==> src/rtl/regfile_write_arbiter.sv <==
// Round-robin arbiter for the single LEGv8 register-file write port, plus the
// per-register pending-write scoreboard used by decode to stall hazardous reads.
module regfile_write_arbiter #(
    parameter int n = 64
) (
    input  logic         clock,
    input  logic         reset,
    input  logic         req0_valid,
    output logic         req0_ready,
    input  logic [4:0]   req0_addr,
    input  logic [n-1:0] req0_data,
    input  logic         req1_valid,
    output logic         req1_ready,
    input  logic [4:0]   req1_addr,
    input  logic [n-1:0] req1_data,
    input  logic         rsv_valid,
    input  logic [4:0]   rsv_addr,
    output logic         W,
    output logic [4:0]   DA,
    output logic [n-1:0] D,
    output logic [31:0]  pending,
    output logic         idle
);

    localparam logic [4:0] XZR = 5'd31;

    logic         w_q, w_d;
    logic [4:0]   da_q, da_d;
    logic [n-1:0] d_q, d_d;
    logic [31:0]  pending_q, pending_d;
    logic         last_grant_q, last_grant_d;
    logic         gnt0, gnt1;

    // Grant depends only on valids and last_grant, never on the output stage.
    always_comb begin
        // NOTE: every signal driven here gets a default first so no latch is inferred.
        gnt0 = 1'b0;
        gnt1 = 1'b0;
        if (req0_valid && req1_valid) begin
            gnt0 = last_grant_q;
            gnt1 = ~last_grant_q;
        end else begin
            gnt0 = req0_valid;
            gnt1 = req1_valid;
        end
    end

    always_comb begin
        w_d          = 1'b0;
        da_d         = da_q;
        d_d          = d_q;
        last_grant_d = last_grant_q;
        if (gnt0) begin
            w_d          = (req0_addr != XZR);
            da_d         = req0_addr;
            d_d          = req0_data;
            last_grant_d = 1'b0;
        end else if (gnt1) begin
            w_d          = (req1_addr != XZR);
            da_d         = req1_addr;
            d_d          = req1_data;
            last_grant_d = 1'b1;
        end
    end

    // Clear is applied before set so a same-edge reservation of the written register wins.
    always_comb begin
        pending_d = pending_q;
        if (w_q) begin
            pending_d[da_q] = 1'b0;
        end
        if (rsv_valid && (rsv_addr != XZR)) begin
            pending_d[rsv_addr] = 1'b1;
        end
        pending_d[31] = 1'b0;
    end

    always_ff @(posedge clock) begin
        // NOTE: sequential state uses non-blocking assignments so all registers update together.
        if (!reset) begin
            w_q          <= 1'b0;
            da_q         <= '0;
            d_q          <= '0;
            pending_q    <= '0;
            last_grant_q <= 1'b1;
        end else begin
            w_q          <= w_d;
            da_q         <= da_d;
            d_q          <= d_d;
            pending_q    <= pending_d;
            last_grant_q <= last_grant_d;
        end
    end

    assign req0_ready = gnt0;
    assign req1_ready = gnt1;
    assign W          = w_q;
    assign DA         = da_q;
    assign D          = d_q;
    assign pending    = pending_q;
    assign idle       = (pending_q == 32'd0) && !w_q;

endmodule
==> config.mk <==
export PLATFORM = ihp-sg13g2
export DESIGN_NAME = regfile_write_arbiter
export DESIGN_NICKNAME = d
export VERILOG_FILES = /design/src/rtl/regfile_write_arbiter.sv
export SDC_FILE = /design/constraint.sdc
export NUM_CORES = 1
export LEC_CHECK = 0
export BUFFER_PORTS_ARGS = -buffer_cell sg13g2_buf_2
export CAP_MARGIN = 20
export CORE_UTILIZATION = 45
export DETAILED_ROUTE_END_ITERATION = 6
export GPL_TIMING_DRIVEN = 0
export HOLD_SLACK_MARGIN = 0.08
export MAX_ROUTING_LAYER = Metal4
export PLACE_DENSITY = 0.8
export REMOVE_ABC_BUFFERS = 1
export SYNTH_ARGS = -nofsm -noshare
export SYNTH_HDL_FRONTEND = slang
export SYNTH_SLANG_ARGS = --single-unit
==> constraint.sdc <==
create_clock -name clock -period 1.7 [get_ports clock]
set_input_delay 0.425 -clock clock [delete_from_list [all_inputs] [get_ports clock]]
set_output_delay 0.425 -clock clock [all_outputs]
set_load 0.01 [all_outputs]
==> impl_metrics.json, run 1 <==
{
  "hold_class": "in -> reg",
  "synth_area_leaders": "dfrbpq_1 45%, nor3_2 21%, o21ai_1 9.0%, buf_16 4.5%, nor2_1 4.2%",
  "rsz0062_at_grt": "no",
  "wirelength_um": 28610,
  "synth.top_cell.area_share_pct": 44.95,
  "via_count": 5441,
  "cts_tree": "done",
  "cts_inserted_buffers": 17,
  "fin_crit_sh_pct": 92.61,
  "placementRows": 41,
  "ir_drop_v": 0.005303,
  "core_area_um2": 24250,
  "finalMaxSlewViolations": 0,
  "worstPathMaxFanout": 8,
  "critPathKind": "reg -> out",
  "cts_hold_repair.buffers": 0,
  "r2r_cells": 9,
  "yosysTopAreaCell": "dfrbpq_1",
  "grt_max_degree": 17,
  "tns_ns": 0,
  "ant_nets": 0,
  "failed_checks": "max-fanout violations",
  "yosys.cell_types.count": 32,
  "min_period_ns": 1.574,
  "wl_metal3_um": 13250,
  "firstDrtPassIters": 4,
  "postSynthCellCount": 598,
  "fin_skew_ns": 0.002536,
  "placed_area_um2": 13530,
  "cts_htree_levels": 4,
  "gp_congestion": 0.7606,
  "yosysSeqAreaShare_pct": 44.95,
  "cap_violations": 0,
  "layout.nets": 1131,
  "port_buffers": 251,
  "drive_above_1_share_pct": 44.00,
  "postSynthAreaPerCell_um2": 18.59,
  "grt_overflow": 0,
  "power.density_nw_per_um2": 443.6,
  "r2r_end": "D[35]",
  "cts_root_buf": "buf_8",
  "wl_metal4_um": 721,
  "drc_errors": 0,
  "r2r_slack_ns": 0.28,
  "setup_viol": 0,
  "holdWs_ns": 0.3123,
  "r2r_start": "last_grant_q",
  "metal2_length_um": 14630,
  "clk_latency_ns": 0.30,
  "clk_pin_slew_ns": 0.03,
  "tightest_slew_ns": 0.3674,
  "dp_slack_ns": -0.8421,
  "layout.cells.non_filler": 991,
  "dp_hpwl_um": 23280,
  "taps": 0,
  "crit_arrival_ns": 1.15,
  "final_area_um2": 14420,
  "drtIter0Drc": 224,
  "area_delta_synth_final_pct": 29.74,
  "fmax_ghz": 0.6352,
  "grt_pass1_wl_um": 42540,
  "drv_fanout": 1,
  "cts_buffer_depth": 2,
  "grt_pass1_vias": 5865,
  "slew_headroom_pct": 85.35,
  "start_kind": "flop",
  "via_per_inst": 5.490,
  "yosysWarnings": 1,
  "initial_core_util_pct": 45.84,
  "finalHoldViolations": 0,
  "status": "complete, but fails checks",
  "die_x_um": 192.2,
  "dieArea_um2": 36930,
  "io_pins": 253,
  "cellLeakagePower_nw": 705.1,
  "nFillCells": 1331,
  "wl_per_cell_um": 28.87,
  "ys_seq_elements": 102,
  "chipHeight_um": 192.2,
  "end_kind": "output pin",
  "worstPathRequired_ns": 1.27,
  "cts_num_sinks": 102,
  "startpoint": "last_grant_q",
  "cp-endpoint": "req0_ready",
  "worst_slack_ns": 0.1256,
  "antenna-diode-count": 0,
  "track_usage_pct": 14.28,
  "dp.cells": 964,
  "antenna_found_initial": 0,
  "synth_area_um2": 11120
}
==> where the power goes <==
| group | switching [W] | total (W) | internal (W) |
|---|---|---|---|
| sequential | 0.0000568 | 0.00347 | 0.00341 |
| clock | 0.000732 | 0.00216 | 0.00143 |
| combinational | 0.000441 | 0.000774 | 0.000333 |
==> synthesized netlist by cell type <==
cell / count
nor3_2: 141
o21ai_1: 110
dfrbpq_1: 102
nor2_1: 64
buf_2: 25
and2_1: 22
nand2_1: 14
nand3_1: 13
buf_8: 12
buf_16: 11
nor2_2: 11
a21o_1: 9
a21oi_1: 9
nor4_1: 8
nand4_1: 7
buf_4: 5
nand2b_1: 4
nor2b_2: 4
inv_1: 3
nand2b_2: 3
nand3b_1: 3
and3_1: 2
buf_1: 2
inv_2: 2
nand2_2: 2
nor2b_1: 2
nor3_1: 2
or2_1: 2
a22oi_1: 1
inv_16: 1
tiehi: 1
tielo: 1
==> flip-flops by register name (all words and copies together), names as in the netlist <==
register      cells
D                64
DA                5
W                 1
last_grant_q      1
pending          31
==> timing repair <==
action | 4_1_cts | 5_1_grt
setup endpoints to repair | 71 | 1
gates resized for setup | 10 | 3
setup buffers | 1 | 1
pin swaps | 0 | 0
==> area by class of cell <==
| class | instances | area, um^2 | area share [%] |
|---|---|---|---|
| Sequential cell | 102 | 4997 | 34.65 |
| Multi-Input combinational cell | 433 | 4944 | 34.28 |
| Timing Repair Buffer | 320 | 2865 | 19.86 |
| Clock buffer | 17 | 749.3 | 5.196 |
| Tie cell | 103 | 747.5 | 5.183 |
| Inverter | 6 | 65.32 | 0.4529 |
| Clock inverter | 10 | 54.43 | 0.3774 |
==> metrics by stage <==
step | total power (W) | util (%)
finish | 0.006398 | 59.47
global route | 0.006583 | 59.47
CTS | 0.006419 | 59.28
detailed placement | 0.004248 | 55.80
global placement | 0.004216 | 53.73
floorplan | 0.003850 | -
==> worst min-delay path by stage <==
stage                   from    endpoint  slack [ns]  cells after the start
6_report       req0_data[28]       D[28]        0.31                      3
5_1_grt        req0_data[32]       D[32]        0.29                      3
4_1_cts        req0_data[28]       D[28]        0.29                      3
3_5_place_dp      pending[3]  pending[3]        0.31                      2
3_3_place_gp      pending[7]  pending[7]        0.29                      2
2_1_floorplan     pending[2]  pending[2]        0.30                      2
==> cells in the final DEF, fill, tap and decap left out, drive strengths merged, types with 8 or more instances in the layout <==
master	n
inv	16
a21oi	9
dfrbpq	102
buf	337
nor3	143
a21o	9
nand3	13
nor4	8
nor2	75
and2	22
o21ai	110
tiehi	102
nand2	16
==> worst max-delay path: stages (launching register included) <==
cell      delay [ns]
dfrbpq_1        0.19
nand2b_2        0.10
nand2_2         0.08
buf_8           0.10
buf_8           0.10
inv_16          0.03
buf_8           0.08
buf_16          0.08
buf_2           0.08
==> cells by family after synthesis <==
group / after synthesis / synth area share, %
simple gates: 304 / 33.64
compound gates: 129 / 10.84
buf+inv: 61 / 10.45
other cells: 2 / 0.1306
flops: 102 / 44.95
==> per-layer routing <==
metal	up-vias	GRT usage [%]	part of all wire, %
Metal2	2484	24.65	51
Metal4	0	0.3021	2.5
Metal3	109	17.08	46
Metal5	-	-	0
Metal1	2848	-	-
Note: power is estimated with default switching activity, not from simulation.
==> run 2: changes to the inputs <==
Settings changed: ABC_AREA from default to 1, PLACE_DENSITY 0.8 to 0.82.
==> impl_metrics.json, run 2 <==
{
  "status": "complete, but fails checks",
  "failed_checks": "max-fanout violations",
  "layout.nets": 1247,
  "cts_num_sinks": 102,
  "antenna_found_initial": 0,
  "area_delta_synth_final_pct": 34.57,
  "chipHeight_um": 186.2,
  "end_kind": "output pin",
  "crit_family": "simple AND/OR/NAND/NOR gates",
  "holdWs_ns": 0.3171,
  "grt_max_degree": 17,
  "via_count": 5810,
  "initial_core_util_pct": 46.30,
  "grt_pass1_vias": 5744,
  "tightest_slew_ns": 0.4088,
  "tns_ns": 0,
  "synth_most_common_cell": "o21ai_1",
  "hold_class": "reg -> reg",
  "antenna-diode-count": 0,
  "die_x_um": 186.2,
  "synth.top_cell.area_share_pct": 48.57,
  "final_cell_mix": "251 x buf_2, 158 x o21ai_1, 103 x inv_1",
  "cts_root_buf": "buf_8",
  "cts_inserted_buffers": 17,
  "firstDrtPassIters": 5,
  "dp_slack_ns": -0.0001469,
  "placementRows": 39,
  "fmax_ghz": 0.6696,
  "wl_per_cell_um": 23.55,
  "io_pins": 253,
  "post-cts-setup-buffers": 0,
  "min_period_ns": 1.493,
  "synth_top_cells_by_count": "158 x o21ai_1, 102 x dfrbpq_1, 101 x a21oi_1, 93 x inv_1, 90 x nand2_1",
  "cts_htree_levels": 4,
  "dp_hpwl_um": 21680,
  "ant_nets": 0,
  "fin_crit_sh_pct": 87.85,
  "slowest_stage": "dfrbpq_1",
  "worstPathRequired_ns": 1.27,
  "dieArea_um2": 34670,
  "ir_drop_v": 0.009926,
  "clk_latency_ns": 0.29,
  "port_buffers": 251,
  "r2r_slack_ns": 0.28,
  "finalHoldViolations": 0,
  "fin_skew_ns": 0.003087,
  "worstPathMaxFanout": 3,
  "start_kind": "flop",
  "core_area_um2": 22220,
  "critPathKind": "reg -> out",
  "synth_area_leaders": "dfrbpq_1 49%, o21ai_1 14%, a21oi_1 8.9%, nand2_1 6.3%, inv_1 4.9%",
  "grt_overflow": 0,
  "worst_slack_ns": 0.2066,
  "grt_pass1_wl_um": 38560,
  "crit_top_cell": "nor2_1",
  "finalMaxSlewViolations": 0,
  "via_per_inst": 5.248,
  "postSynthCellCount": 709,
  "ys_seq_elements": 102,
  "setup_viol": 0,
  "cts_resized": 0,
  "drtIter0Drc": 362,
  "cts_buffer_depth": 2,
  "layout_commonest_cell": "buf_2",
  "largest_reg_flops": 64,
  "ys.flop_type": "dfrbpq_1",
  "yosys.cell_types.count": 24,
  "taps": 0,
  "crit_arrival_ns": 1.07,
  "worstPathCellList": "nor2_1, nand3_1, nor2_1, nand2_1, nor2_1, buf_2",
  "yosysSeqAreaShare_pct": 48.57,
  "postSynthAreaPerCell_um2": 14.51,
  "drc_errors": 0,
  "yosysTopAreaCell": "dfrbpq_1",
  "drv_fanout": 1,
  "clk_pin_slew_ns": 0.03,
  "cp_slowest_stage_delay_ns": 0.21,
  "cap_violations": 0,
  "crit_buf_inv": 1,
  "slew_headroom_pct": 83.69,
  "cellLeakagePower_nw": 611.9,
  "track_usage_pct": 13.64,
  "cts_hold_repair.buffers": 0,
  "cts_tree": "done",
  "power_w": 0.006307,
  "wirelength_um": 26070,
  "gp_congestion": 0.7664,
  "power.density_nw_per_um2": 455.6,
  "synth_area_um2": 10290,
  "drive_above_1_share_pct": 26.29,
  "yosysWarnings": 1,
  "rsz0062_at_grt": "no"
}
run 2: layout make-up:
| cell class | instances | area [um^2] |
|---|---|---|
| repair buffers | 322 | 2792 |
| flip-flops and latches | 102 | 4997 |
| clock buffers | 17 | 749.3 |
| fillers | 1187 | 8375 |
| clock inverters | 10 | 54.43 |
| multi-input cells | 450 | 3921 |
| tie cells | 103 | 747.5 |
| inverters | 103 | 582.4 |
run 2: kinds of logic (layout without fill, tap and decap cells):
family                 count (synthesis)  count (layout)  share of synthesized area, %
DFF                                  102             102                         48.57
AOI/OAI and AO/OA                    259             259                         22.84
buffers and inverters                155             452                         13.17
and+or+nand+nor                      191             191                         15.27
other                                  2             103                        0.1411
run 2: layer usage:
metal | track usage, % | wire, um | up-vias | share of wire, %
Metal1 | - | - | 3091 | -
Metal2 | 23.23 | 12780 | 2558 | 49
Metal3 | 16.74 | 12320 | 161 | 47
Metal4 | 0.07748 | 976 | 0 | 3.7
Metal5 | - | 0 | - | 0
run 2: per-stage QoR:
step           cells  utilization [%]  area, um^2
2_1_floorplan    758                -       10250
3_3_place_gp    1009            56.37       12520
3_5_place_dp    1080            58.69       13040
4_1_cts         1107            62.31       13840
5_1_grt         1107            62.31       13840
6_report        1107            62.31       13840
run 2: where the power goes:
part / internal (W) / switching, W / total, W
logic: 0.000281 / 0.000404 / 0.000685
clock network: 0.00143 / 0.000717 / 0.00214
registers: 0.00341 / 0.0000664 / 0.00348
total: 0.00512 / 0.00119 / 0.00631
run 2: path summary, 6_finish.rpt:
| kind | depth (start not counted) | endpoint | startpoint |
|---|---|---|---|
| worst max-delay path | 6 | idle | pending[27] |
| worst min-delay path | 2 | pending[16] | pending[16] |
| worst max register to register | 10 | D[63] | last_grant_q |
| worst min register to register | 2 | pending[16] | pending[16] |
run 2: tightest hold or removal path: stages (launching register included):
cell and delay, ns:
dfrbpq_1 0.19, o21ai_1 0.05, a21oi_1 0.05
==> run 3: changes to the inputs <==
Settings changed: PLACE_DENSITY 0.82 to 0.83.
==> impl_metrics.json, run 3 (same netlist as run 2, synthesis figures left out) <==
{
  "status": "complete, but fails checks",
  "failed_checks": "max-fanout violations",
  "pwr-share-clk_pct": 33.8,
  "grt_max_degree": 17,
  "port_buffers": 251,
  "worst_slack_ns": 0.1412,
  "fmax_ghz": 0.6415,
  "post-route-util_pct": 62.35,
  "rsz0062_at_grt": "no",
  "clk_latency_ns": 0.29,
  "wirelength_um": 26050,
  "finalMaxSlewViolations": 0,
  "cts_hold_repair.buffers": 0,
  "crit_arrival_ns": 1.72,
  "antenna-diode-count": 0,
  "power.density_nw_per_um2": 454.4,
  "final_cell_mix": "252 x buf_2, 158 x o21ai_1, 103 x inv_1",
  "die_x_um": 186.2,
  "chipHeight_um": 186.2,
  "cts_buffer_depth": 2,
  "intPower_w": 0.005120,
  "layout_commonest_cell": "buf_2",
  "clk_pin_slew_ns": 0.03,
  "worstPathMaxFanout": 8,
  "io_pins": 253,
  "drtIter0Drc": 317,
  "drive_above_1_share_pct": 26.35,
  "via_count": 5746,
  "dp_slack_ns": -0.1544,
  "drv_fanout": 1,
  "wl_per_cell_um": 23.51,
  "tightest_slew_ns": 0.3869,
  "swShare_pct": 18.66,
  "finalHoldViolations": 0,
  "drc_errors": 0,
  "min_period_ns": 1.559,
  "core_area_um2": 22220,
  "grt_overflow": 0,
  "firstDrtPassIters": 5,
  "cts_root_buf": "buf_8",
  "p_switching_w": 0.001175,
  "setup_viol": 0,
  "cts_num_sinks": 102,
  "post-cts-setup-buffers": 0,
  "layout.nets": 1248,
  "track_usage_pct": 13.67,
  "dieArea_um2": 34670,
  "grt_pass1_wl_um": 38530,
  "cellLeakagePower_nw": 607.3,
  "seq_power_share_pct": 55.3,
  "grt_pass1_vias": 5796,
  "antenna_found_initial": 0,
  "critPathKind": "reg -> reg",
  "cts_tree": "done",
  "via_per_inst": 5.186,
  "placementRows": 39,
  "worstPathRequired_ns": 1.87,
  "ant_nets": 0,
  "taps": 0,
  "initial_core_util_pct": 46.30,
  "gp_congestion": 0.7827,
  "end_kind": "flop",
  "start_kind": "flop",
  "hold_class": "reg -> reg",
  "cap_violations": 0,
  "nFillCells": 1198,
  "cts_htree_levels": 4,
  "cts_inserted_buffers": 17,
  "largest_reg_flops": 64,
  "ir_drop_v": 0.01049,
  "pwr-share-comb_pct": 10.9,
  "fin_skew_ns": 0.003267,
  "slew_headroom_pct": 84.57,
  "fin_crit_sh_pct": 91.69,
  "dp_hpwl_um": 21790,
  "area_delta_synth_final_pct": 34.66
}
==> run 3: path summary, 6_finish.rpt <==
| check | cells past startpoint | end | slack, ns | start |
|---|---|---|---|---|
| hold / removal | 2 | pending[7] | 0.31 | pending[7] |
| hold reg to reg | 2 | pending[7] | 0.31 | pending[7] |
| setup / recovery | 12 | D[24] | 0.14 | last_grant_q |
| setup reg to reg | 12 | D[24] | 0.14 | last_grant_q |
==> run 3: power groups by stage <==
stage / registers, W / logic (W) / clock network, W
floorplan: 0.00352 / 0.000278 / 0
global placement: 0.00350 / 0.000644 / 0
detailed placement: 0.00351 / 0.000679 / 0
CTS: 0.00348 / 0.000682 / 0.00216
global route: 0.00349 / 0.000761 / 0.00225
finish: 0.00348 / 0.000688 / 0.00213
==> run 3: timing repair <==
item	in CTS	in global routing
endpoints found under the setup margin	0	3
gates resized for setup	0	1
hold endpoints to repair	0	0
==> run 3: through the flow <==
step                      TNS, ns  hold WS (ns)  std cells  area [um^2]  total power, W
after detailed placement  -0.7548        0.3100       1081        13050        0.004185
after CTS                       0        0.3203       1108        13850        0.006323
final                           0        0.3145       1108        13850        0.006295
after global routing            0        0.3296       1108        13850        0.006501
after floorplan            -12.81        0.3143        758        10250        0.003798
after global placement     -58.06        0.3056       1009        12520        0.004144
==> run 3: cell type report <==
cell class / instances / area, um^2 / area share [%]
Inverter: 103 / 582.4 / 4.204
Tie cell: 103 / 747.5 / 5.396
Clock buffer: 17 / 749.3 / 5.409
Multi-Input combinational cell: 450 / 3921 / 28.30
Clock inverter: 10 / 54.43 / 0.3929
Timing Repair Buffer: 323 / 2801 / 20.22
Sequential cell: 102 / 4997 / 36.07
==> run 3: per-layer routing <==
layer,up-vias,routed length (um),global-route usage [%]
Metal5,-,0,-
Metal4,0,737,0.01291
Metal3,123,12200,16.31
Metal2,2525,13120,23.95
Metal1,3098,-,-
==> run 3: critical path, cell delays in order (launching register included) <==
cell	delay (ns)
dfrbpq_1	0.21
inv_2	0.04
nand2_2	0.05
nand2_2	0.05
buf_1	0.12
buf_1	0.15
buf_1	0.16
buf_1	0.15
buf_1	0.14
buf_2	0.14
nand2_1	0.06
o21ai_1	0.07
a21oi_1	0.09
